==> src/rtl/uart_digit_frame_parser_if.sv <==
`default_nettype none
// ============================================================================
//  Module      : uart_digit_frame_parser_if
//  Description : Bundle between the UART receiver, the digit frame parser and
//                the 7-segment display stage.
//                  rx_data   [7:0]  byte from the UART receiver
//                  rx_busy          receiver busy flag (falling edge = new byte)
//                  digit_id  [5:0]  last accepted digit ID (held)
//                  id_valid         one-cycle pulse when digit_id updates
//                  frame_err        one-cycle pulse on a rejected frame
//                  err_count [7:0]  saturating rejected-frame count
//                  state     [1:0]  parser state (0 IDLE, 1 GOT_SYNC, 2 GOT_ID)
//                master : receiver / stimulus side
//                slave  : parser side
//  Revision    : 1.0  initial release
// ============================================================================
interface uart_digit_frame_parser_if;
    logic [7:0] rx_data;
    logic       rx_busy;
    logic [5:0] digit_id;
    logic       id_valid;
    logic       frame_err;
    logic [7:0] err_count;
    logic [1:0] state;

    modport master (
        output rx_data,
        output rx_busy,
        input  digit_id,
        input  id_valid,
        input  frame_err,
        input  err_count,
        input  state
    );

    modport slave (
        input  rx_data,
        input  rx_busy,
        output digit_id,
        output id_valid,
        output frame_err,
        output err_count,
        output state
    );
endinterface
`default_nettype wire

==> src/rtl/uart_digit_frame_parser.sv <==
`default_nettype none
// ============================================================================
//  Module      : uart_digit_frame_parser
//  Description : Assembles 3-byte command frames (SYNC, ID, CHECK) from the
//                UART receiver byte stream, validates them and presents a held
//                6-bit digit ID plus a one-cycle update strobe to the display
//                stage. Rejected or stalled frames pulse frame_err and bump a
//                saturating error counter.
//  Ports       : clk     system clock, rising edge
//                nRESET  asynchronous, active-low reset
//                bus     uart_digit_frame_parser_if.slave
//                          in : rx_data, rx_busy
//                          out: digit_id, id_valid, frame_err, err_count, state
//  Parameters  : REVERSE_BITS   1 = bit-reverse each received byte first
//                TIMEOUT_CYCLES clocks allowed between bytes inside a frame
//                SYNC_BYTE      frame start marker
//                MAX_ID         highest legal ID (range check builds only)
//  Build macro : ID_RANGE_CHECK_EN - when defined, IDs above MAX_ID are
//                rejected in GOT_SYNC like a byte with non-zero upper bits.
//  Revision    : 1.0  initial release
// ============================================================================
module uart_digit_frame_parser #(
    parameter int         REVERSE_BITS   = 1,
    parameter int         TIMEOUT_CYCLES = 1000000,
    parameter logic [7:0] SYNC_BYTE      = 8'hA5,
    parameter int         MAX_ID         = 35
) (
    input  logic                     clk,
    input  logic                     nRESET,
    uart_digit_frame_parser_if.slave bus
);

    localparam logic [1:0] c_ST_IDLE     = 2'd0;
    localparam logic [1:0] c_ST_GOT_SYNC = 2'd1;
    localparam logic [1:0] c_ST_GOT_ID   = 2'd2;

    // Counter only ever needs to reach TIMEOUT_CYCLES-1.
    localparam int                  c_TMO_W    = (TIMEOUT_CYCLES > 1) ? $clog2(TIMEOUT_CYCLES) : 1;
    localparam logic [c_TMO_W-1:0]  c_TMO_LAST = c_TMO_W'(TIMEOUT_CYCLES - 1);
    localparam logic [c_TMO_W-1:0]  c_TMO_ONE  = c_TMO_W'(1);

    logic [1:0]         r_state;
    logic               r_busy_q;
    logic [5:0]         r_id_tmp;
    logic [5:0]         r_digit_id;
    logic               r_id_valid;
    logic               r_frame_err;
    logic [7:0]         r_err_count;
    logic [c_TMO_W-1:0] r_tmo_cnt;

    logic [7:0]         w_byte;
    logic               w_byte_stb;
    logic               w_is_sync;
    logic               w_id_bad;
    logic               w_check_ok;
    logic               w_tmo;
    logic [7:0]         w_err_count_inc;

    // The receiver shifts LSB-first, so its byte may arrive mirrored.
    generate
        if (REVERSE_BITS != 0) begin : g_rev
            for (genvar i = 0; i < 8; i++) begin : g_bit
                assign w_byte[i] = bus.rx_data[7-i];
            end
        end else begin : g_norev
            assign w_byte = bus.rx_data;
        end
    endgenerate

    // A new byte is signalled only by the busy 1->0 edge; a held-low busy
    // or data wiggling while busy is high produces nothing.
    assign w_byte_stb = r_busy_q & ~bus.rx_busy;
    assign w_is_sync  = (w_byte == SYNC_BYTE);
    assign w_check_ok = (w_byte == ~{2'b00, r_id_tmp});
    assign w_tmo      = (r_tmo_cnt == c_TMO_LAST);

`ifdef ID_RANGE_CHECK_EN
    assign w_id_bad = (w_byte[7:6] != 2'b00) || (32'(w_byte[5:0]) > 32'(MAX_ID));
`else
    assign w_id_bad = (w_byte[7:6] != 2'b00);
`endif

    assign w_err_count_inc = (r_err_count == 8'hFF) ? 8'hFF : (r_err_count + 8'd1);

    always_ff @(posedge clk or negedge nRESET) begin
        if (!nRESET) begin
            r_state     <= c_ST_IDLE;
            r_busy_q    <= 1'b0;
            r_id_tmp    <= 6'd0;
            r_digit_id  <= 6'd0;
            r_id_valid  <= 1'b0;
            r_frame_err <= 1'b0;
            r_err_count <= 8'd0;
            r_tmo_cnt   <= '0;
        end else begin
            r_busy_q    <= bus.rx_busy;
            r_id_valid  <= 1'b0;
            r_frame_err <= 1'b0;

            if (w_byte_stb || (r_state == c_ST_IDLE)) begin
                r_tmo_cnt <= '0;
            end else begin
                r_tmo_cnt <= r_tmo_cnt + c_TMO_ONE;
            end

            case (r_state)
                c_ST_IDLE: begin
                    // Anything but SYNC is line noise between frames.
                    if (w_byte_stb && w_is_sync) begin
                        r_state <= c_ST_GOT_SYNC;
                    end
                end

                c_ST_GOT_SYNC: begin
                    // A byte arriving in the timeout cycle takes priority.
                    if (w_byte_stb) begin
                        if (w_is_sync) begin
                            r_state <= c_ST_GOT_SYNC;
                        end else if (w_id_bad) begin
                            r_frame_err <= 1'b1;
                            r_err_count <= w_err_count_inc;
                            r_state     <= c_ST_IDLE;
                        end else begin
                            r_id_tmp <= w_byte[5:0];
                            r_state  <= c_ST_GOT_ID;
                        end
                    end else if (w_tmo) begin
                        r_frame_err <= 1'b1;
                        r_err_count <= w_err_count_inc;
                        r_state     <= c_ST_IDLE;
                        r_tmo_cnt   <= '0;
                    end
                end

                c_ST_GOT_ID: begin
                    if (w_byte_stb) begin
                        if (w_check_ok) begin
                            r_digit_id <= r_id_tmp;
                            r_id_valid <= 1'b1;
                            r_state    <= c_ST_IDLE;
                        end else begin
                            r_frame_err <= 1'b1;
                            r_err_count <= w_err_count_inc;
                            // A SYNC in the check slot starts the next frame.
                            r_state     <= w_is_sync ? c_ST_GOT_SYNC : c_ST_IDLE;
                        end
                    end else if (w_tmo) begin
                        r_frame_err <= 1'b1;
                        r_err_count <= w_err_count_inc;
                        r_state     <= c_ST_IDLE;
                        r_tmo_cnt   <= '0;
                    end
                end

                default: begin
                    r_state <= c_ST_IDLE;
                end
            endcase
        end
    end

    assign bus.digit_id  = r_digit_id;
    assign bus.id_valid  = r_id_valid;
    assign bus.frame_err = r_frame_err;
    assign bus.err_count = r_err_count;
    assign bus.state     = r_state;

endmodule
`default_nettype wire

==> src/flat_wrapper.sv <==
// flat-port wrapper written by rule: the top's interface ports become plain ports
module uart_digit_frame_parser_flat 
#(
    parameter int         REVERSE_BITS   = 1,
    parameter int         TIMEOUT_CYCLES = 1000000,
    parameter logic [7:0] SYNC_BYTE      = 8'hA5,
    parameter int         MAX_ID         = 35
)
  (clk, nRESET, bus_rx_data, bus_rx_busy, bus_digit_id, bus_id_valid, bus_frame_err, bus_err_count, bus_state);
  uart_digit_frame_parser_if bus_i ();
  input  logic clk;
  input  logic nRESET;
  input wire logic [$bits(bus_i.rx_data)-1:0] bus_rx_data;
  input wire logic [$bits(bus_i.rx_busy)-1:0] bus_rx_busy;
  output wire logic [$bits(bus_i.digit_id)-1:0] bus_digit_id;
  output wire logic [$bits(bus_i.id_valid)-1:0] bus_id_valid;
  output wire logic [$bits(bus_i.frame_err)-1:0] bus_frame_err;
  output wire logic [$bits(bus_i.err_count)-1:0] bus_err_count;
  output wire logic [$bits(bus_i.state)-1:0] bus_state;
  assign bus_i.rx_data = bus_rx_data;
  assign bus_i.rx_busy = bus_rx_busy;
  assign bus_digit_id = bus_i.digit_id;
  assign bus_id_valid = bus_i.id_valid;
  assign bus_frame_err = bus_i.frame_err;
  assign bus_err_count = bus_i.err_count;
  assign bus_state = bus_i.state;
  uart_digit_frame_parser #(.REVERSE_BITS(REVERSE_BITS), .TIMEOUT_CYCLES(TIMEOUT_CYCLES), .SYNC_BYTE(SYNC_BYTE), .MAX_ID(MAX_ID)) u_core (.clk(clk), .nRESET(nRESET), .bus(bus_i));
endmodule
==> config.mk <==
export PLATFORM = ihp-sg13g2
export DESIGN_NAME = uart_digit_frame_parser_flat
export DESIGN_NICKNAME = d
export VERILOG_FILES = /design/src/rtl/uart_digit_frame_parser_if.sv /design/src/rtl/uart_digit_frame_parser.sv /design/src/flat_wrapper.sv
export SDC_FILE = /design/constraint.sdc
export NUM_CORES = 1
export LEC_CHECK = 0
export BUFFER_PORTS_ARGS = -buffer_cell sg13g2_buf_2
export CAP_MARGIN = 5
export CELL_PAD_IN_SITES_DETAIL_PLACEMENT = 1
export CELL_PAD_IN_SITES_GLOBAL_PLACEMENT = 1
export CORE_AREA = 25 25 114 117
export DETAILED_ROUTE_END_ITERATION = 12
export DIE_AREA = 0 0 139 142
export GPL_ROUTABILITY_DRIVEN = 0
export PLACE_DENSITY_LB_ADDON = 0.1
export REMOVE_ABC_BUFFERS = 1
export SLEW_MARGIN = 20
export SYNTH_ARGS = -nofsm -noshare
export SYNTH_HDL_FRONTEND = slang
export SYNTH_SLANG_ARGS = --single-unit
==> constraint.sdc <==
create_clock -name clk -period 2.65 [get_ports clk]
set_input_delay 0.53 -clock clk [delete_from_list [all_inputs] [get_ports clk]]
set_output_delay 0.53 -clock clk [all_outputs]
set_load 0.02 [all_outputs]
==> ihp-sg13g2_excerpts/config.mk <==
# Some lines of ihp-sg13g2/config.mk
# A value set with ?= is a default, which the design's own settings replace.
export DONT_USE_CELLS += \
sg13g2_lgcp_1 \
sg13g2_sighold \
sg13g2_slgcp_1 \
sg13g2_dfrbp_2
export MIN_ROUTING_LAYER    ?= Metal2
export MAX_ROUTING_LAYER    ?= Metal5
==> ihp-sg13g2_excerpts/tech.lef <==
# Some lines of ihp-sg13g2/lef/sg13g2_tech.lef
LAYER Metal2
  TYPE ROUTING ;
  DIRECTION VERTICAL ;
  PITCH 0.48 ;
  WIDTH 0.20 ;
END Metal2
LAYER Metal3
  TYPE ROUTING ;
  DIRECTION HORIZONTAL ;
  PITCH 0.42 ;
  WIDTH 0.20 ;
END Metal3
LAYER Metal4
  TYPE ROUTING ;
  DIRECTION VERTICAL ;
  PITCH 0.48 ;
  WIDTH 0.20 ;
END Metal4
LAYER Metal5
  TYPE ROUTING ;
  DIRECTION HORIZONTAL ;
  PITCH 0.42 ;
  WIDTH 0.20 ;
END Metal5
# Some lines of ihp-sg13g2/lef/sg13g2_stdcell.lef
SITE CoreSite
  CLASS CORE ;
  SIZE 0.48 BY 3.78 ;
END CoreSite
==> ihp-sg13g2_excerpts/setRC.tcl <==
# Some lines of ihp-sg13g2/setRC.tcl
# kohm/um and pF/um, for estimates until the routed wires are extracted.
set_layer_rc -layer Metal2 -resistance 2.53519E-03 -capacitance 1.69121E-04
set_layer_rc -layer Metal3 -resistance 1.54329E-03 -capacitance 1.82832E-04
set_layer_rc -layer Metal4 -resistance 6.31424E-04 -capacitance 1.66454E-04
set_layer_rc -layer Metal5 -resistance 6.84051E-04 -capacitance 8.57431E-05
set_wire_rc -signal -resistance 2.07259E-03 -capacitance 1.73072E-04
set_wire_rc -clock -resistance 2.48603E-03 -capacitance 1.44812E-04
==> ihp-sg13g2_excerpts/cells.lib <==
/* Excerpt of the cell library that the flow read, with its values unchanged. It holds, for a
   selection of cell families, the type with the most total area after synthesis (run 1). Some cells
   of the worst setup path after layout (run 1) are included. Some of that path's arcs have their
   delay table, in full. Where several tables fit an arc's edges, the slowest sets its delay; tables
   that set no delay on this path are left out. The other tables are samples, cut to their first
   index points. Everything else is left out. */
/* ihp-sg13g2/lib/sg13g2_stdcell_typ_1p20V_25C.lib */
library (sg13g2_stdcell_typ_1p20V_25C) {
  delay_model : table_lookup;
  capacitive_load_unit (1,pf);
  leakage_power_unit : "1pW";
  time_unit : "1ns";
  voltage_unit : "1V";
  nom_temperature : 25;
  nom_voltage : 1.2;
  operating_conditions (sg13g2_stdcell_typ_1p20V_25C) {
    process : 1;
    temperature : 25;
    voltage : 1.2;
  }
  power_lut_template (POWER_7x7ds1) {
    variable_1 : input_transition_time;
    variable_2 : total_output_net_capacitance;
  }
  lu_table_template (TIMING_DELAY_7x7ds1) {
    variable_1 : input_net_transition;
    variable_2 : total_output_net_capacitance;
  }
  power_lut_template (passive_POWER_7x1ds1) {
    variable_1 : input_transition_time;
  }
  cell (sg13g2_and3_2) {
    area : 12.7008;
    pin (X) {
      direction : "output";
      function : "(A*B*C)";
      max_capacitance : 0.6;
      timing () {
        related_pin : "C";
        timing_sense : positive_unate;
        timing_type : combinational;
        cell_rise (TIMING_DELAY_7x7ds1) {
          index_1 ("0.0186, 0.0966, 0.174, 0.3294, 0.6408, 1.263, 2.5074");
          index_2 ("0.001, 0.0468, 0.078, 0.1296, 0.216, 0.36, 0.6");
          values ( \
            "0.125011, 0.213921, 0.259106, 0.331764, 0.452431, 0.652379, 0.985949", \
            "0.155033, 0.24422, 0.289768, 0.362592, 0.483089, 0.683346, 1.01735", \
            "0.177916, 0.268346, 0.313975, 0.386821, 0.507461, 0.707623, 1.04194", \
            "0.214039, 0.307874, 0.353932, 0.426961, 0.547623, 0.747927, 1.08125", \
            "0.269278, 0.368721, 0.416187, 0.488563, 0.609242, 0.809538, 1.14272", \
            "0.345158, 0.458917, 0.507058, 0.581662, 0.701029, 0.901316, 1.23455", \
            "0.446099, 0.582405, 0.6359, 0.712721, 0.834024, 1.0353, 1.36764" \
          );
        }
      }
    }
    pin (A) {
      direction : "input";
      capacitance : 0.00255446;
      rise_capacitance : 0.00255073;
      fall_capacitance : 0.00255819;
    }
    pin (B) {
      direction : "input";
      capacitance : 0.00252396;
      rise_capacitance : 0.00257083;
      fall_capacitance : 0.00247709;
    }
    pin (C) {
      direction : "input";
      capacitance : 0.00252784;
      rise_capacitance : 0.00258596;
      fall_capacitance : 0.00246972;
    }
  }
  cell (sg13g2_dfrbpq_1) {
    area : 48.9888;
    cell_leakage_power : 510.516;
    pin (Q) {
      direction : "output";
      function : "IQ";
      max_capacitance : 0.3;
    }
    pin (CLK) {
      direction : "input";
      capacitance : 0.00276968;
      rise_capacitance : 0.00296935;
      fall_capacitance : 0.00253673;
      internal_power () {
        rise_power (passive_POWER_7x1ds1) {
          index_1 ("0.0186, 0.0966, 0.174");
          values ( \
            "0.0110468, 0.0106605, 0.0106869" \
          );
        }
      }
    }
    pin (D) {
      direction : "input";
      capacitance : 0.00141962;
      rise_capacitance : 0.00140953;
      fall_capacitance : 0.00142972;
    }
    pin (RESET_B) {
      direction : "input";
      capacitance : 0.00508666;
      rise_capacitance : 0.00509659;
      fall_capacitance : 0.00507838;
    }
    ff (IQ,IQN) {
      clear : "RESET_B'";
      clocked_on : "CLK";
      next_state : "D";
    }
  }
  cell (sg13g2_mux2_1) {
    area : 18.144;
    cell_leakage_power : 246.339;
    pin (X) {
      direction : "output";
      function : "(!S*A0)+(S*A1)";
      max_capacitance : 0.3;
      timing () {
        related_pin : "S";
        timing_sense : negative_unate;
        timing_type : combinational;
        when : "(A0 * !A1)";
        cell_rise (TIMING_DELAY_7x7ds1) {
          index_1 ("0.0186, 0.0966, 0.174, 0.3294, 0.6408, 1.263, 2.5074");
          index_2 ("0.001, 0.0234, 0.039, 0.0648, 0.108, 0.18, 0.3");
          values ( \
            "0.115562, 0.184804, 0.228487, 0.300162, 0.420002, 0.619189, 0.950864", \
            "0.148863, 0.218209, 0.261906, 0.333675, 0.453421, 0.652689, 0.984593", \
            "0.169573, 0.238893, 0.282511, 0.354227, 0.473924, 0.673092, 1.00505", \
            "0.198968, 0.268352, 0.312032, 0.383808, 0.503451, 0.702602, 1.03451", \
            "0.239616, 0.309238, 0.352924, 0.424786, 0.544443, 0.743686, 1.07545", \
            "0.291374, 0.361519, 0.405289, 0.477068, 0.596893, 0.796155, 1.12786", \
            "0.354329, 0.426147, 0.46997, 0.541779, 0.661602, 0.861093, 1.19323" \
          );
        }
      }
      internal_power () {
        related_pin : "S";
        rise_power (POWER_7x7ds1) {
          index_1 ("0.0186, 0.0966, 0.174");
          index_2 ("0.001, 0.0234, 0.039");
          values ( \
            "0.00907677, 0.00945737, 0.00948487", \
            "0.00898543, 0.00934673, 0.00940513", \
            "0.00895423, 0.00924473, 0.00930633" \
          );
        }
      }
    }
    pin (A0) {
      direction : "input";
      capacitance : 0.00278055;
      rise_capacitance : 0.00282301;
      fall_capacitance : 0.00273808;
    }
    pin (A1) {
      direction : "input";
      capacitance : 0.00288461;
      rise_capacitance : 0.0029269;
      fall_capacitance : 0.00284232;
    }
    pin (S) {
      direction : "input";
      capacitance : 0.00505031;
      rise_capacitance : 0.00509659;
      fall_capacitance : 0.00500403;
    }
  }
  cell (sg13g2_nand4_1) {
    area : 10.8864;
    pin (Y) {
      direction : "output";
      function : "!(A*B*C*D)";
      max_capacitance : 0.3;
      timing () {
        related_pin : "C";
        timing_sense : negative_unate;
        timing_type : combinational;
        cell_fall (TIMING_DELAY_7x7ds1) {
          index_1 ("0.0186, 0.0966, 0.174, 0.3294, 0.6408, 1.263, 2.5074");
          index_2 ("0.001, 0.0234, 0.039, 0.0648, 0.108, 0.18, 0.3");
          values ( \
            "0.0791897, 0.257114, 0.379621, 0.581898, 0.920276, 1.48483, 2.42468", \
            "0.10484, 0.287102, 0.410026, 0.612881, 0.951772, 1.51633, 2.45636", \
            "0.122763, 0.31317, 0.436788, 0.639716, 0.978718, 1.5433, 2.48382", \
            "0.149237, 0.359991, 0.487556, 0.692292, 1.03187, 1.59691, 2.53813", \
            "0.184844, 0.43981, 0.57861, 0.793643, 1.13878, 1.70466, 2.64554", \
            "0.231357, 0.56474, 0.728882, 0.968928, 1.3381, 1.91894, 2.86522", \
            "0.305536, 0.750595, 0.96008, 1.24848, 1.67121, 2.30329, 3.28792" \
          );
        }
      }
    }
    pin (A) {
      direction : "input";
      capacitance : 0.00287103;
      rise_capacitance : 0.00290247;
      fall_capacitance : 0.00283958;
    }
    pin (B) {
      direction : "input";
      capacitance : 0.00301034;
      rise_capacitance : 0.00310698;
      fall_capacitance : 0.00291369;
    }
    pin (C) {
      direction : "input";
      capacitance : 0.00302907;
      rise_capacitance : 0.00313842;
      fall_capacitance : 0.00291972;
    }
    pin (D) {
      direction : "input";
      capacitance : 0.00299934;
      rise_capacitance : 0.00312127;
      fall_capacitance : 0.00287742;
    }
  }
  cell (sg13g2_xor2_1) {
    area : 14.5152;
    cell_leakage_power : 184.817;
    pin (X) {
      direction : "output";
      function : "(A^B)";
      max_capacitance : 0.3;
    }
    pin (A) {
      direction : "input";
      capacitance : 0.00574527;
      rise_capacitance : 0.00581365;
      fall_capacitance : 0.00567688;
    }
    pin (B) {
      direction : "input";
      capacitance : 0.00513561;
      rise_capacitance : 0.00521677;
      fall_capacitance : 0.00505445;
    }
  }
}
==> After elaboration in Yosys (flattened, before gate mapping) <==
Cells that the tools add are included.
{ "word_totals": {"regBits": 45, "latch_bits": 0, "ramBits": 0, "romBits": 0, "inputBits": 11, "out_inout_bits": 18, "wordCells": 65, "mem_count": 0} }
{ "classes": {"add_sub_neg": 2, "mul": 0, "div_mod_pow": 0, "n_lt_le_gt_ge": 0, "eq_ne": 10, "shifts": 0, "mux": 31, "bitwise_logic": 5, "n_reduce_logical": 9} }
{ "ops": {"columns": ["operator", "count"], "rows": [
  ["2-to-1 mux 20 bit", 4],
  ["2-to-1 mux 8 bit", 7],
  ["adder 20 x 1 -> 20 bit, second input constant", 1],
  ["== test 20 bit, second input constant", 1],
  ["== test 8 bit, second input constant", 2],
  ["case mux 8 bit (2 select lines)", 1],
  ["2-to-1 mux 2 bit", 7],
  ["2-to-1 mux 1 bit", 10],
  ["!= test 3 bit, second input constant", 3],
  ["adder 8 x 1 -> 8 bit, second input constant", 1],
  ["== test 8 bit", 1],
  ["NOT 6 -> 8 bit", 1],
  ["AND reduction 4 bit", 2],
  ["case mux 2 bit (3 select lines)", 1],
  ["nonzero test 2 bit", 2],
  ["NOT 1 bit", 3],
  ["AND reduction 3 bit", 1],
  ["== test 2 x 1 -> 1 bit, second input constant", 1],
  ["== test 2 bit, second input constant", 1],
  ["zero test 2 bit", 1],
  ["!= test 2 bit, second input constant", 1],
  ["case mux 1 bit (2 select lines)", 1],
  ["OR reduction 2 bit", 1],
  ["AND 1 bit", 1],
  ["other kinds (2)", 2]
]} }

==> Depth between registers and ports, before layout <==
Gate-level depths: netlist (run 1).
{ "logic_depth": {"ltp_word": 7, "mapped_depth": 8} }

==> Least setup slack after synthesis (run 1) <==
No wires, ideal clock.
{ "synth_path": {"path_type": "in2reg", "from": "input bus_rx_busy", "to": "register u_core.r_err_count[2] (netlist: u_core.bus.err_count[2])", "setup_time_ps": 122, "arrival_time_ps": 1513, "required_ps": 2528, "slack_ps": 1015, "stages": 7, "cell_sequence": "nor2b_1 nand4_1 nor4_2 a221oi_1 buf_4 nand3_1 mux2_1"} }
{ "synth_between": {"elab_chain_len": 4, "word_cells_on_any_way": 9} }
{ "synth_rtl": {"columns": ["item", "line_no", "rtl"], "rows": [
  ["start: declaration", "flat_wrapper.sv:14", "input wire logic [$bits(bus_i.rx_busy)-1:0] bus_rx_busy;"],
  ["NOT 1 bit *", "uart_digit_frame_parser.sv:72", "assign w_byte_stb = r_busy_q & ~bus.rx_busy;"],
  ["AND 1 bit *", "uart_digit_frame_parser.sv:72", null],
  ["!= test 3 bit (no line), or another cell as far along", null, null],
  ["AND reduction 4 bit (no line) or case mux 8 bit (2 select lines) (tied branches)", null, null],
  ["end signal: assignment", "uart_digit_frame_parser.sv:121", "r_err_count <= w_err_count_inc;"],
  ["end signal: assignment", "uart_digit_frame_parser.sv:129", "r_err_count <= w_err_count_inc;"],
  ["end signal: assignment", "uart_digit_frame_parser.sv:143", "r_err_count <= w_err_count_inc;"],
  ["end: declaration", "uart_digit_frame_parser.sv:48", "logic [7:0] r_err_count;"]
]} }
Every way passes the cells marked *; elsewhere a longest branch is shown, timed or not.
A chain may end at the register's enable or synchronous reset.

==> Worst setup path after layout (run 1) <==
{ "layout_path": {"from": "register u_core.r_tmo_cnt[0]", "to": "register u_core.r_err_count[6] (netlist: u_core.bus.err_count[6])"} }
{ "layout_between": {"elab_chain_len": 4, "word_cells_on_any_way": 5} }
{ "layout_rtl": {"columns": ["item", "line_no", "rtl"], "rows": [
  ["start: declaration", "uart_digit_frame_parser.sv:49", "logic [c_TMO_W-1:0] r_tmo_cnt;"],
  ["start signal: assignment", "uart_digit_frame_parser.sv:103", "r_tmo_cnt <= r_tmo_cnt + c_TMO_ONE;"],
  ["== test 20 bit *", "uart_digit_frame_parser.sv:75", "assign w_tmo = (r_tmo_cnt == c_TMO_LAST);"],
  ["2-to-1 mux 8 bit *", null, null],
  ["2-to-1 mux 8 bit, on equally long branches", null, null],
  ["case mux 8 bit (2 select lines) *", null, null]
]} }
Marks and branches as above.

==> Cells and area after synthesis (run 1), for the excerpt's cell types <==
{ "synth_cell_usage": {"columns": ["lib_cell", "count", "total_area_um2"], "rows": [
  ["dfrbpq_1", 45, 2204.5],
  ["mux2_1", 16, 290.3],
  ["xor2_1", 16, 232.2],
  ["nand4_1", 8, 87.1],
  ["and3_2", 1, 12.7],
  ["other types (21)", 108, 999.7],
  ["total", 194, 3826.6]
]} }

==> Slew, load and delay along the final worst setup path (run 1) <==
With extracted wires. A load is pins plus wire; the timer also models wire resistance, so a delay can differ from the table's value at that load.
{ "layout_path_start": {"path_type": "reg2reg", "launch_clk_at_ns": 0.2227} }
{ "layout_arcs": {"columns": ["lib_cell", "pins", "edges", "input_wire_delay_ns", "input_transition_ns", "load_pF", "cell_delay_ns", "t_out_ns"], "rows": [
  ["dfrbpq_1", "CLK to Q", "rise to rise", 0.0000, 0.0442, 0.0223, 0.2308, 0.4536],
  ["and4_1", "C to X", "rise to rise", 0.0002, 0.0976, 0.0257, 0.2544, 0.7081],
  ["and3_2", "C to X", "rise to rise", 0.0004, 0.1222, 0.0158, 0.1915, 0.9000],
  ["nand4_1", "A to Y", "rise to fall", 0.0001, 0.0570, 0.0181, 0.2091, 1.1093],
  ["a221oi_1", "A2 to Y", "fall to rise", 0.0003, 0.2332, 0.0175, 0.3342, 1.4438],
  ["buf_1", "A to X", "rise to rise", 0.0002, 0.2809, 0.0349, 0.2244, 1.6684],
  ["nand4_1", "C to Y", "rise to fall", 0.0008, 0.1486, 0.0073, 0.1696, 1.8388],
  ["mux2_1", "S to X", "fall to rise", 0.0001, 0.1287, 0.0034, 0.1647, 2.0036]
]} }
{ "layout_path_end": {"arrival_time_ns": 2.0036, "required_ns": 2.7588, "slack_ns": 0.7552} }

==> run metrics, run 1 <==
WP data arrival=around 2000 ps; Power Density=285 mW/mm^2; row count=23; core area=0.00768 sq mm; crit path cell chain=and4_1 -> and3_2 -> nand4_1 -> a221oi_1 -> buf_1 -> nand4_1 -> mux2_1; CP Data Required Time=2760 ps; DR WL/cell=26.2 um; Main synth FF type=dfrbpq_1; CTS root buffer=buf_4; Total Nets Final=about 250; fin. max-slew vios=0; CP Class=reg -> reg; Pint=1.05 mW; CTS Buf Count=9; CP Launch Type=register; final setup fails=0; final worst path period share=71.5%; crit-path leading delay family=simple AND/OR/NAND/NOR gates; Fin Clk Skew=between 5 and 6 ps; register area share after synthesis=57.6%; maximum clock frequency=528 MHz; CTS tree=built; Total Routed Length=between 6000 and 7000 um; clock network power share=22.4%; Hold Vio Cnt, Final=0; worst slew pin tran=~320 ps; Vias=1,479; Vias/cell=6.11; Initial Utilization=about 50%; Die Area=0.0197 sq mm; final worst slack=755 ps; VDD IR max=0.00145 V; Min-Delay Path Class=reg -> reg; RSZ-0062 raised after global routing=no; Inserted Diodes=0; Worst-Skew Late Latency=230 ps; Comb pwr share=around 2.4%; Storage cell area=around 0.0022 sq mm; die span in x=139 um; slowest stage cell, crit path=a221oi_1; syn_area_per_cell=19.7 sq um; IO buf count=28; Unique masters post-synth=26; # Max-Cap Violations=0; Max Buffers Root-to-Sink=2; relative slew slack=between 80% and 90%; Final Cell Area=roughly 0.0043 sq mm; placed instance area=~0.0041 sq mm; register share of total power=75.2%; clock sinks=45; Layout area overhead=11.6%; Post-CTS Setup Inserts=0; Remaining Overflow, GRT=0; Setup crit end kind=register; Max H-tree Level=3; drc violations=0; area leader, netlist=dfrbpq_1; Syn Inst Count=194; hold buffers post-CTS=0; first-pass GRT wire length=~10,000 um; Area contributors post-synth=dfrbpq_1 (58%), mux2_1 (7.6%), xor2_1 (6.1%), nor2_1 (4.9%), xnor2_1 (3.4%); Ports=29; Net Sw Frac=13.6%; shortest period the worst path allows=roughly 1900 ps; Switch Pwr=between 0.15 and 0.2 mW; share of cells above drive strength 1=between 15 and 20%; Well Taps=0; crit path max fanout=8; pins over their fanout limit=0; Pre-antenna DRT Iters=4; pin count of the biggest net entering global routing=9; post_cts resized=0; dpl hpwl=4980 um; Die H=about 140 um; outcome=completed; synthesized area=around 0.0038 sq mm; Setup TNS=0 ps; multi-input logic area=~0.0015 sq mm; Buf+Inv Stages, Crit Path=1; initial drt markers=117; dpl ws=757 ps; area share of the largest cell type after synthesis=57.6%; vias in the first global route=1,642; Total GRT Usage=4.74%; Leakage=206 nW; Post-DRT Antenna Nets=0; FILL cells=roughly 500; Clock transition at path regs=40 ps; Seq cells post-synth=45; slowest stage delay, CP=about 330 ps; Final Core Density=~56%; initial antenna violation count=0; most used cell, CP=nand4_1; Synth Warn #=1
==> state kept, by name (all words and copies together) (netlist names) <==
signal / count
u_core.bus.frame_err: 1
u_core.r_id_tmp: 6
u_core.bus.err_count: 8
u_core.r_busy_q: 1
u_core.r_tmo_cnt: 20
u_core.bus.state: 2
u_core.bus.digit_id: 6
u_core.bus.id_valid: 1
==> cells in the final DEF (no fill, tap or decap), types with 3 or more instances in the layout <==
cell type,n
dfrbpq_1,45
buf_2,28
nor2_1,26
xor2_1,16
mux2_1,16
nand2_1,13
buf_1,12
inv_1,10
nand3_1,9
xnor2_1,9
buf_4,9
nand4_1,8
a21oi_1,8
nand2b_1,6
o21ai_1,5
and4_1,3
nor4_1,3
==> cell families (layout without fill, tap and decap cells) <==
group                  count (synthesis)  in the layout  share of synthesized area (%)
AO/OA/AOI/OAI                         16             16                           4.13
AND/OR/NAND/NOR                       81             81                           19.1
buffers and inverters                 11             59                           2.13
XOR/XNOR                              25             25                           9.48
flip-flops                            45             45                           57.6
multiplexers                          16             16                           7.59
==> area by class of cell <==
cell class	count	share of cell area, %
sequential	45	51.6
clock inverter	3	0.382
clock buffer	9	3.06
multi-input combinational	138	36.1
timing repair buffer	40	7.99
inverter	7	0.892
==> metal layers <==
| layer | part of all wire, % | wire, um | vias up | track usage [%] |
|---|---|---|---|---|
| Metal3 | 40 | 2550 | 10 | 6.83 |
| Metal2 | 59 | 3770 | 676 | 12.9 |
| Metal5 | 0 | 0 | - | 0 |
| Metal4 | 0.41 | 26 | 0 | 0 |
| Metal1 | - | - | 793 | - |
==> synthesized netlist by cell type, types with 2 or more instances <==
cell,number
a21o_1,2
a21oi_1,8
and2_1,2
and3_1,2
and4_1,3
buf_1,2
buf_4,2
dfrbpq_1,45
inv_1,7
mux2_1,16
nand2_1,13
nand2b_1,6
nand3_1,9
nand4_1,8
nor2_1,26
nor2b_1,2
nor3_1,2
nor4_1,3
o21ai_1,5
or2_1,2
xnor2_1,9
xor2_1,16
==> per-stage QoR <==
stage	instances	hold WS, ps	total power, mW
floorplan	190	283	0.937
global placement	230	294	0.957
detailed placement	230	310	0.958
CTS	242	324	1.23
global route	242	337	1.26
finish	242	321	1.22
==> worst paths after layout <==
check / startpoint / endpoint / slack [ps] / depth (start not counted)
max in group asynchronous: nRESET / u_core.r_tmo_cnt[17] / 1640 / 3
hold reg to reg: u_core.bus.digit_id[1] / u_core.bus.digit_id[1] / 320 / 1
hold / removal: u_core.bus.digit_id[1] / u_core.bus.digit_id[1] / 320 / 1
min in group asynchronous: nRESET / u_core.bus.err_count[3] / 510 / 1
setup / recovery: u_core.r_tmo_cnt[0] / u_core.bus.err_count[6] / 760 / 7
setup reg to reg: u_core.r_tmo_cnt[0] / u_core.bus.err_count[6] / 760 / 7
==> power groups by stage <==
stage	logic, mW	clock network (mW)	registers [mW]
2_1_floorplan	0.00760	0	0.930
3_3_place_gp	0.0286	0	0.929
3_5_place_dp	0.0299	0	0.929
4_1_cts	0.0299	0.283	0.916
5_1_grt	0.0329	0.307	0.916
6_report	0.0295	0.273	0.917
Power figures use the tool's default switching activity.
==> inputs of run 2 (changes only) <==
--- a/config.mk
+++ b/config.mk
@@ -5,13 +5,14 @@
 export SDC_FILE = /design/constraint.sdc
 export NUM_CORES = 1
 export LEC_CHECK = 0
+export ABC_AREA = 1
 export BUFFER_PORTS_ARGS = -buffer_cell sg13g2_buf_2
 export CAP_MARGIN = 5
 export CELL_PAD_IN_SITES_DETAIL_PLACEMENT = 1
 export CELL_PAD_IN_SITES_GLOBAL_PLACEMENT = 1
-export CORE_AREA = 25 25 114 117
+export CORE_AREA = 25 25 124 127
 export DETAILED_ROUTE_END_ITERATION = 12
-export DIE_AREA = 0 0 139 142
+export DIE_AREA = 0 0 149 152
 export GPL_ROUTABILITY_DRIVEN = 0
 export PLACE_DENSITY_LB_ADDON = 0.1
 export REMOVE_ABC_BUFFERS = 1
==> constraint.sdc (replaced) <==
create_clock -name clk -period 1.6 [get_ports clk]
set_input_delay 0.32 -clock clk [delete_from_list [all_inputs] [get_ports clk]]
set_output_delay 0.32 -clock clk [all_outputs]
set_load 0.02 [all_outputs]
==> run 2 against run 1 <==
Against the previous run:
- clock-buffer cell count unchanged
- flip-flop and latch count did not move
- critical endpoint is now u_core.r_tmo_cnt[17]
- largest power group unchanged
- critical path depth is 5 higher
==> run metrics, run 2 <==
most frequent cells in the layout=dfrbpq_1 (43), inv_1 (40), buf_2 (32), nor2_1 (29), buf_1 (28); Post-DRT Antenna Nets=0 (unchanged); Hold Vio Cnt, Final=0 (unchanged); Fin Clk Skew=7.35 ps (+1.43 ps); initial drt markers=88 (-25%); slowest stage cell, crit path=dfrbpq_2; Clock transition at path regs=50 ps (about the same); pin count of the biggest net entering global routing=9 (unchanged); register area share after synthesis=56.9% (-0.67 points); Vias/cell=5.69 (-6.9%); CTS tree=built; GRT Max-Usage Layer=Metal2; final setup fails=0 (unchanged); crit path cell chain=nand2_2 -> nor3_2 -> nand4_1 -> nor3_2 -> nand3_1 -> nor3_2 -> nand3_1 -> buf_2 -> nor2_2 -> and2_1 -> nor2_2 -> nor3_2; Syn Inst Count=237 (+22%); Ports=29 (unchanged); area leader, netlist=dfrbpq_1; slowest stage delay, CP=200 ps (-130 ps); die span in x=149 um (+7.2%); Power Total=2.04 mW (+67%); CTS Buf Count=9 (unchanged); most used cell, CP=nor3_2; RSZ-0062 raised after global routing=yes; pins over their fanout limit=0 (unchanged); Main synth FF type=dfrbpq_1; Max Buffers Root-to-Sink=2 (unchanged); row count=26 (+13%); Buf+Inv Stages, Crit Path=1 (unchanged); R2R depth=12 (+5); crit-path leading delay family=simple AND/OR/NAND/NOR gates; Seq cells post-synth=45 (unchanged); Total Nets Final=318 (+26%); Power Density=448 mW/mm^2 (+57%); outcome=completed; Synth top cells by count=dfrbpq_1 (45), inv_1 (38), nor2_1 (31); crit path max fanout=3 (-5); most common cell after layout, fill and taps aside=dfrbpq_1; Inserted Diodes=0 (unchanged); first-pass GRT wire length=11,600 um (+10%); Die H=152 um (+7.0%); relative slew slack=90.3% (+3.3 points); Max H-tree Level=3 (unchanged); # Max-Cap Violations=0 (unchanged); FILL cells=682 (+36%); CP Class=reg -> reg; Total Routed Length=7150 um (+13%); core area=0.00967 sq mm (+26%); GR Util Metal2=11.1% (-1.8 points); Vias=1,753 (+19%); Unique masters post-synth=27 (+3.8%); worst slew pin tran=242 ps (-82.5 ps); Metal4 track demand over resource=0% (unchanged); Biggest register=u_core.r_tmo_cnt; dpl hpwl=5660 um (+14%); syn_area_per_cell=16.3 sq um (-17%); shortest period the worst path allows=1510 ps (-380 ps); Area contributors post-synth=dfrbpq_1 (57%), nor2_1 (5.8%), nand2_1 (5.4%), inv_1 (5.3%), o21ai_1 (4.7%); clock sinks=45 (unchanged); VDD IR max=0.00233 V (+61%); CTS root buffer=buf_4; CP Data Required Time=1710 ps (-1050 ps); maximum clock frequency=660 MHz (+25%); hold_ws=179 ps (-141 ps); Setup TNS=0 ps (unchanged); Layout area overhead=17.4%; final worst path period share=94.7% (+23 points); vias in the first global route=1,936 (+18%); Leakage=310 nW (+50%); Setup crit end kind=register; Min-Delay Path Class=in -> reg; CP Launch Type=register; drc violations=0 (unchanged); fin. max-slew vios=0 (unchanged); placed cells=288 (+25%); Well Taps=0 (unchanged); area share of the largest cell type after synthesis=56.9% (-0.67 points); initial antenna violation count=0 (unchanged); most common cell in the netlist=dfrbpq_1; Total GRT Usage=4.60% (-0.14 points); Worst-Skew Late Latency=240 ps (about the same); share of cells above drive strength 1=19.8% (+3.7 points); hold path depth=1 (unchanged); Initial Utilization=40.0% (-9.8 points); IO buf count=28 (unchanged); Metal3 Use GR=7.60% (+0.77 points); WP data arrival=1620 ps (-380 ps); Synth Warn #=1 (unchanged); Crit. path cell count=12 (+5); Remaining Overflow, GRT=0 (unchanged); final non-filler cell total=308 (+27%); synthesized area=0.00387 sq mm (+1.2%); max reg flops=20 (unchanged); Die Area=0.0226 sq mm (+15%); DR WL/cell=23.2 um (-11%); Pre-antenna DRT Iters=4 (unchanged); hold buffers post-CTS=0 (unchanged)
[run 2: per-stage QoR]
step | setup WS [ps] | utilization (%) | instance area, sq um
2_1_floorplan | 51.6 | - | 3860
3_3_place_gp | 85.2 | 44.5 | 4300
3_5_place_dp | 52.1 | 44.5 | 4300
4_1_cts | 28.7 | 46.0 | 4450
5_1_grt | -93.4 | 47.0 | 4550
6_report | 85.0 | 47.0 | 4550
[run 2: cell type report]
class	instances	area (sq um)	share of cell area, %
flip-flops and latches	45	2210	48.6
multi-input cells	152	1480	32.4
repair buffers	61	508	11.2
inverters	38	209	4.59
clock buffers	9	131	2.87
clock inverters	3	16.3	0.359
[run 2: kinds of logic after synthesis]
kind of cell / after synthesis / synth area share (%)
AND/OR/NAND/NOR: 119 / 27.6
XOR/XNOR: 4 / 1.50
multiplexers: 6 / 2.81
AO/OA/AOI/OAI: 23 / 5.43
buffers and inverters: 40 / 5.72
flip-flops: 45 / 56.9
[run 2: path summary, 6_finish.rpt]
check	from	endpoint	slack (ps)
worst max-delay path	u_core.r_tmo_cnt[1]	u_core.r_tmo_cnt[17]	90
worst min-delay path	bus_rx_busy	u_core.r_busy_q	180
worst max register to register	u_core.r_tmo_cnt[1]	u_core.r_tmo_cnt[17]	90
worst min register to register	u_core.bus.digit_id[3]	u_core.bus.digit_id[3]	300
max in group asynchronous	nRESET	u_core.r_tmo_cnt[11]	840
min in group asynchronous	nRESET	u_core.r_id_tmp[5]	310
[run 2: what timing repair did]
| action | 4_1_cts | 5_1_grt |
|---|---|---|
| resized for setup | 0 | 12 |
| endpoints found under the setup margin | 0 | 11 |
| setup buffers | 0 | 8 |
| endpoints found under the hold margin | 0 | 0 |
[run 2: where the power goes]
part / total [mW] / switching (mW) / internal, mW
Combinational: 0.0582 / 0.0377 / 0.0205
Clock: 0.462 / 0.250 / 0.212
Sequential: 1.52 / 0.00306 / 1.51
Total: 2.04 / 0.290 / 1.75
[run 2: layer usage]
metal	routed length, um	share of wire, %	up-vias
Metal2	3860	54	781
Metal3	3260	46	13
Metal4	21	0.29	0
Metal5	0	0	-
Metal1	-	-	959
==> inputs of run 3 (changes only) <==
--- a/config.mk
+++ b/config.mk
@@ -5,16 +5,16 @@
 export SDC_FILE = /design/constraint.sdc
 export NUM_CORES = 1
 export LEC_CHECK = 0
-export ABC_AREA = 1
+export ABC_AREA = 0
 export BUFFER_PORTS_ARGS = -buffer_cell sg13g2_buf_2
 export CAP_MARGIN = 5
 export CELL_PAD_IN_SITES_DETAIL_PLACEMENT = 1
 export CELL_PAD_IN_SITES_GLOBAL_PLACEMENT = 1
-export CORE_AREA = 25 25 124 127
+export CORE_AREA = 25 25 122 125
 export DETAILED_ROUTE_END_ITERATION = 12
-export DIE_AREA = 0 0 149 152
+export DIE_AREA = 0 0 147 150
 export GPL_ROUTABILITY_DRIVEN = 0
-export PLACE_DENSITY_LB_ADDON = 0.1
+export PLACE_DENSITY = 0.74
 export REMOVE_ABC_BUFFERS = 1
 export SLEW_MARGIN = 20
 export SYNTH_ARGS = -nofsm -noshare
==> run 3 against run 2 <==
Against the previous run:
- utilization fell by 1.3 points
- largest power group unchanged
- critical endpoint is now u_core.bus.err_count[3]
- flip-flop and latch count stayed put
- sequential power about the same
- via count is 14% lower
- critical path type unchanged
- first-iteration DRC count decreased by 34%
- clock power about the same
- cell count shrank 19%
- worst hold slack better by 13 ps
==> run metrics, run 3 (synthesized netlist as in run 1, its figures left out) <==
final non-filler cell total=250 (-19%); Ports=29 (unchanged); share of cells above drive strength 1=16.4% (-3.4 points); Fin Clk Skew=4.39 ps (-2.96 ps); CP Data Required Time=1710 ps (about the same); final setup fails=0 (unchanged); CTS tree=built; IO buf count=28 (unchanged); Vias/cell=6.01 (+5.6%); slowest stage delay, CP=230 ps (+30 ps); most common cell after layout, fill and taps aside=dfrbpq_1; Vias=1,502 (-14%); first-pass GRT wire length=10,800 um (-6.9%); placed instance area=0.00418 sq mm (-2.7%); core area=0.00948 sq mm (-2.0%); Hold Vio Cnt, Final=0 (unchanged); Inserted Diodes=0 (unchanged); Biggest register=u_core.r_tmo_cnt; pins over their fanout limit=0 (unchanged); Clock transition at path regs=50 ps (about the same); # Max-Cap Violations=0 (unchanged); Power Total=2.03 mW (-0.34%); Worst-Skew Late Latency=230 ps (about the same); Final Core Density=45.7% (-1.3 points); Max H-tree Level=3 (unchanged); worst r2r src=u_core.r_tmo_cnt[0]; FILL cells=648 (-5.0%); hold buffers post-CTS=0 (unchanged); Well Taps=0 (unchanged); most used cell, CP=nand4_1; CP Launch Type=register; Crit. path cell count=8 (-4); slowest stage cell, crit path=dfrbpq_1; Total Routed Length=6540 um (-8.5%); Layout area overhead=13.2%; die span in x=147 um (-1.3%); Total Nets Final=260 (-18%); Final Cell Area=0.00433 sq mm (-4.7%); initial antenna violation count=0 (unchanged); Total GRT Usage=4.47% (-0.14 points); Power Density=468 mW/mm^2 (+4.6%); placed cells=238 (-17%); Max Buffers Root-to-Sink=2 (unchanged); Storage cell area=0.00220 sq mm (-0.16%); hold path start=bus_rx_busy; fin. max-slew vios=0 (unchanged); maximum clock frequency=667 MHz (+1.0%); Die Area=0.0221 sq mm (-2.6%); outcome=completed; row count=26 (unchanged); final worst slack=100 ps (+15.1 ps); Min-Delay Path Class=in -> reg; DR WL/cell=26.2 um (+13%); relative slew slack=87.4% (-2.9 points); WP data arrival=1610 ps (about the same); clock sinks=45 (unchanged); R2R depth=8 (-4); CTS root buffer=buf_4; CP Class=reg -> reg; Leakage=316 nW (+1.8%); pin count of the biggest net entering global routing=9 (unchanged); Setup crit end kind=register; initial drt markers=58 (-34%); Remaining Overflow, GRT=0 (unchanged); most frequent cells in the layout=dfrbpq_1 (45), buf_2 (30), nor2_1 (26), buf_1 (18); Buf+Inv Stages, Crit Path=2 (+1); hold path depth=1 (unchanged); Die H=150 um (-1.3%); crit-path leading delay family=simple AND/OR/NAND/NOR gates; dpl ws=72.9 ps (+20.9 ps); hold_ws=192 ps (+12.5 ps); drc violations=0 (unchanged); worst slew pin tran=315 ps (+72.9 ps); max reg flops=20 (unchanged); Setup TNS=0 ps (unchanged); CTS Buf Count=9 (unchanged); crit path cell chain=and4_1 -> and3_2 -> nand4_1 -> a221oi_1 -> buf_2 -> buf_1 -> nand4_1 -> a21oi_1; RSZ-0062 raised after global routing=no; Critical Path Start=u_core.r_tmo_cnt[0]; shortest period the worst path allows=1500 ps (-15.1 ps); crit path max fanout=8 (+5); vias in the first global route=1,677 (-13%); multi-input logic area=0.00154 sq mm (+4.4%); final worst path period share=93.7% (-0.94 points); Pre-antenna DRT Iters=4 (unchanged); Post-CTS Setup Inserts=0 (unchanged); dpl hpwl=5020 um (-11%); Post-DRT Antenna Nets=0 (unchanged); Initial Utilization=40.4% (+0.32 points); VDD IR max=0.00263 V (+13%)
## run 3: changes by cell type in the layout (fill, tap and decap cells not counted), moves of 3 or more
cell and delta:
o21ai_1 -15, nor2_2 -3, nand2_2 -4, nand2b_1 +5
mux2_1 +10, xnor2_1 +5, a21oi_1 +6, nor2_1 -3
buf_1 -10, inv_1 -30, nor3_1 -14, nand2_1 -14
nor3_2 -6, xor2_1 +16
## run 3: what timing repair did
action | in CTS | in global routing
hold endpoints to repair | 0 | 0
endpoints found under the setup margin | 0 | 4
resized for setup | 0 | 1
## run 3: path summary, 6_finish.rpt
path                                           end  slack [ps]
min in group asynchronous  u_core.bus.err_count[6]         320
min                                u_core.r_busy_q         190
max                        u_core.bus.err_count[3]         100
min reg2reg                u_core.bus.err_count[7]         320
max in group asynchronous      u_core.bus.id_valid         850
max reg2reg                u_core.bus.err_count[3]         100
## run 3: layout make-up
type / instances / share of cell area (%)
Clock buffer: 9 / 3.02
Timing Repair Buffer: 48 / 9.30
Inverter: 7 / 0.879
Multi-Input combinational cell: 138 / 35.6
Clock inverter: 3 / 0.377
Sequential cell: 45 / 50.9
## run 3: where the power goes
group	internal (mW)	switching, mW
registers	1.51	0.00380
clock network	0.212	0.250
logic	0.0187	0.0308
total	1.75	0.284
## run 3: routing by layer
metal,up-vias,track usage (%),routed length (um)
Metal5,-,0,0
Metal4,0,0,48
Metal3,10,6.65,2860
Metal2,681,11.9,3630
Metal1,811,-,-
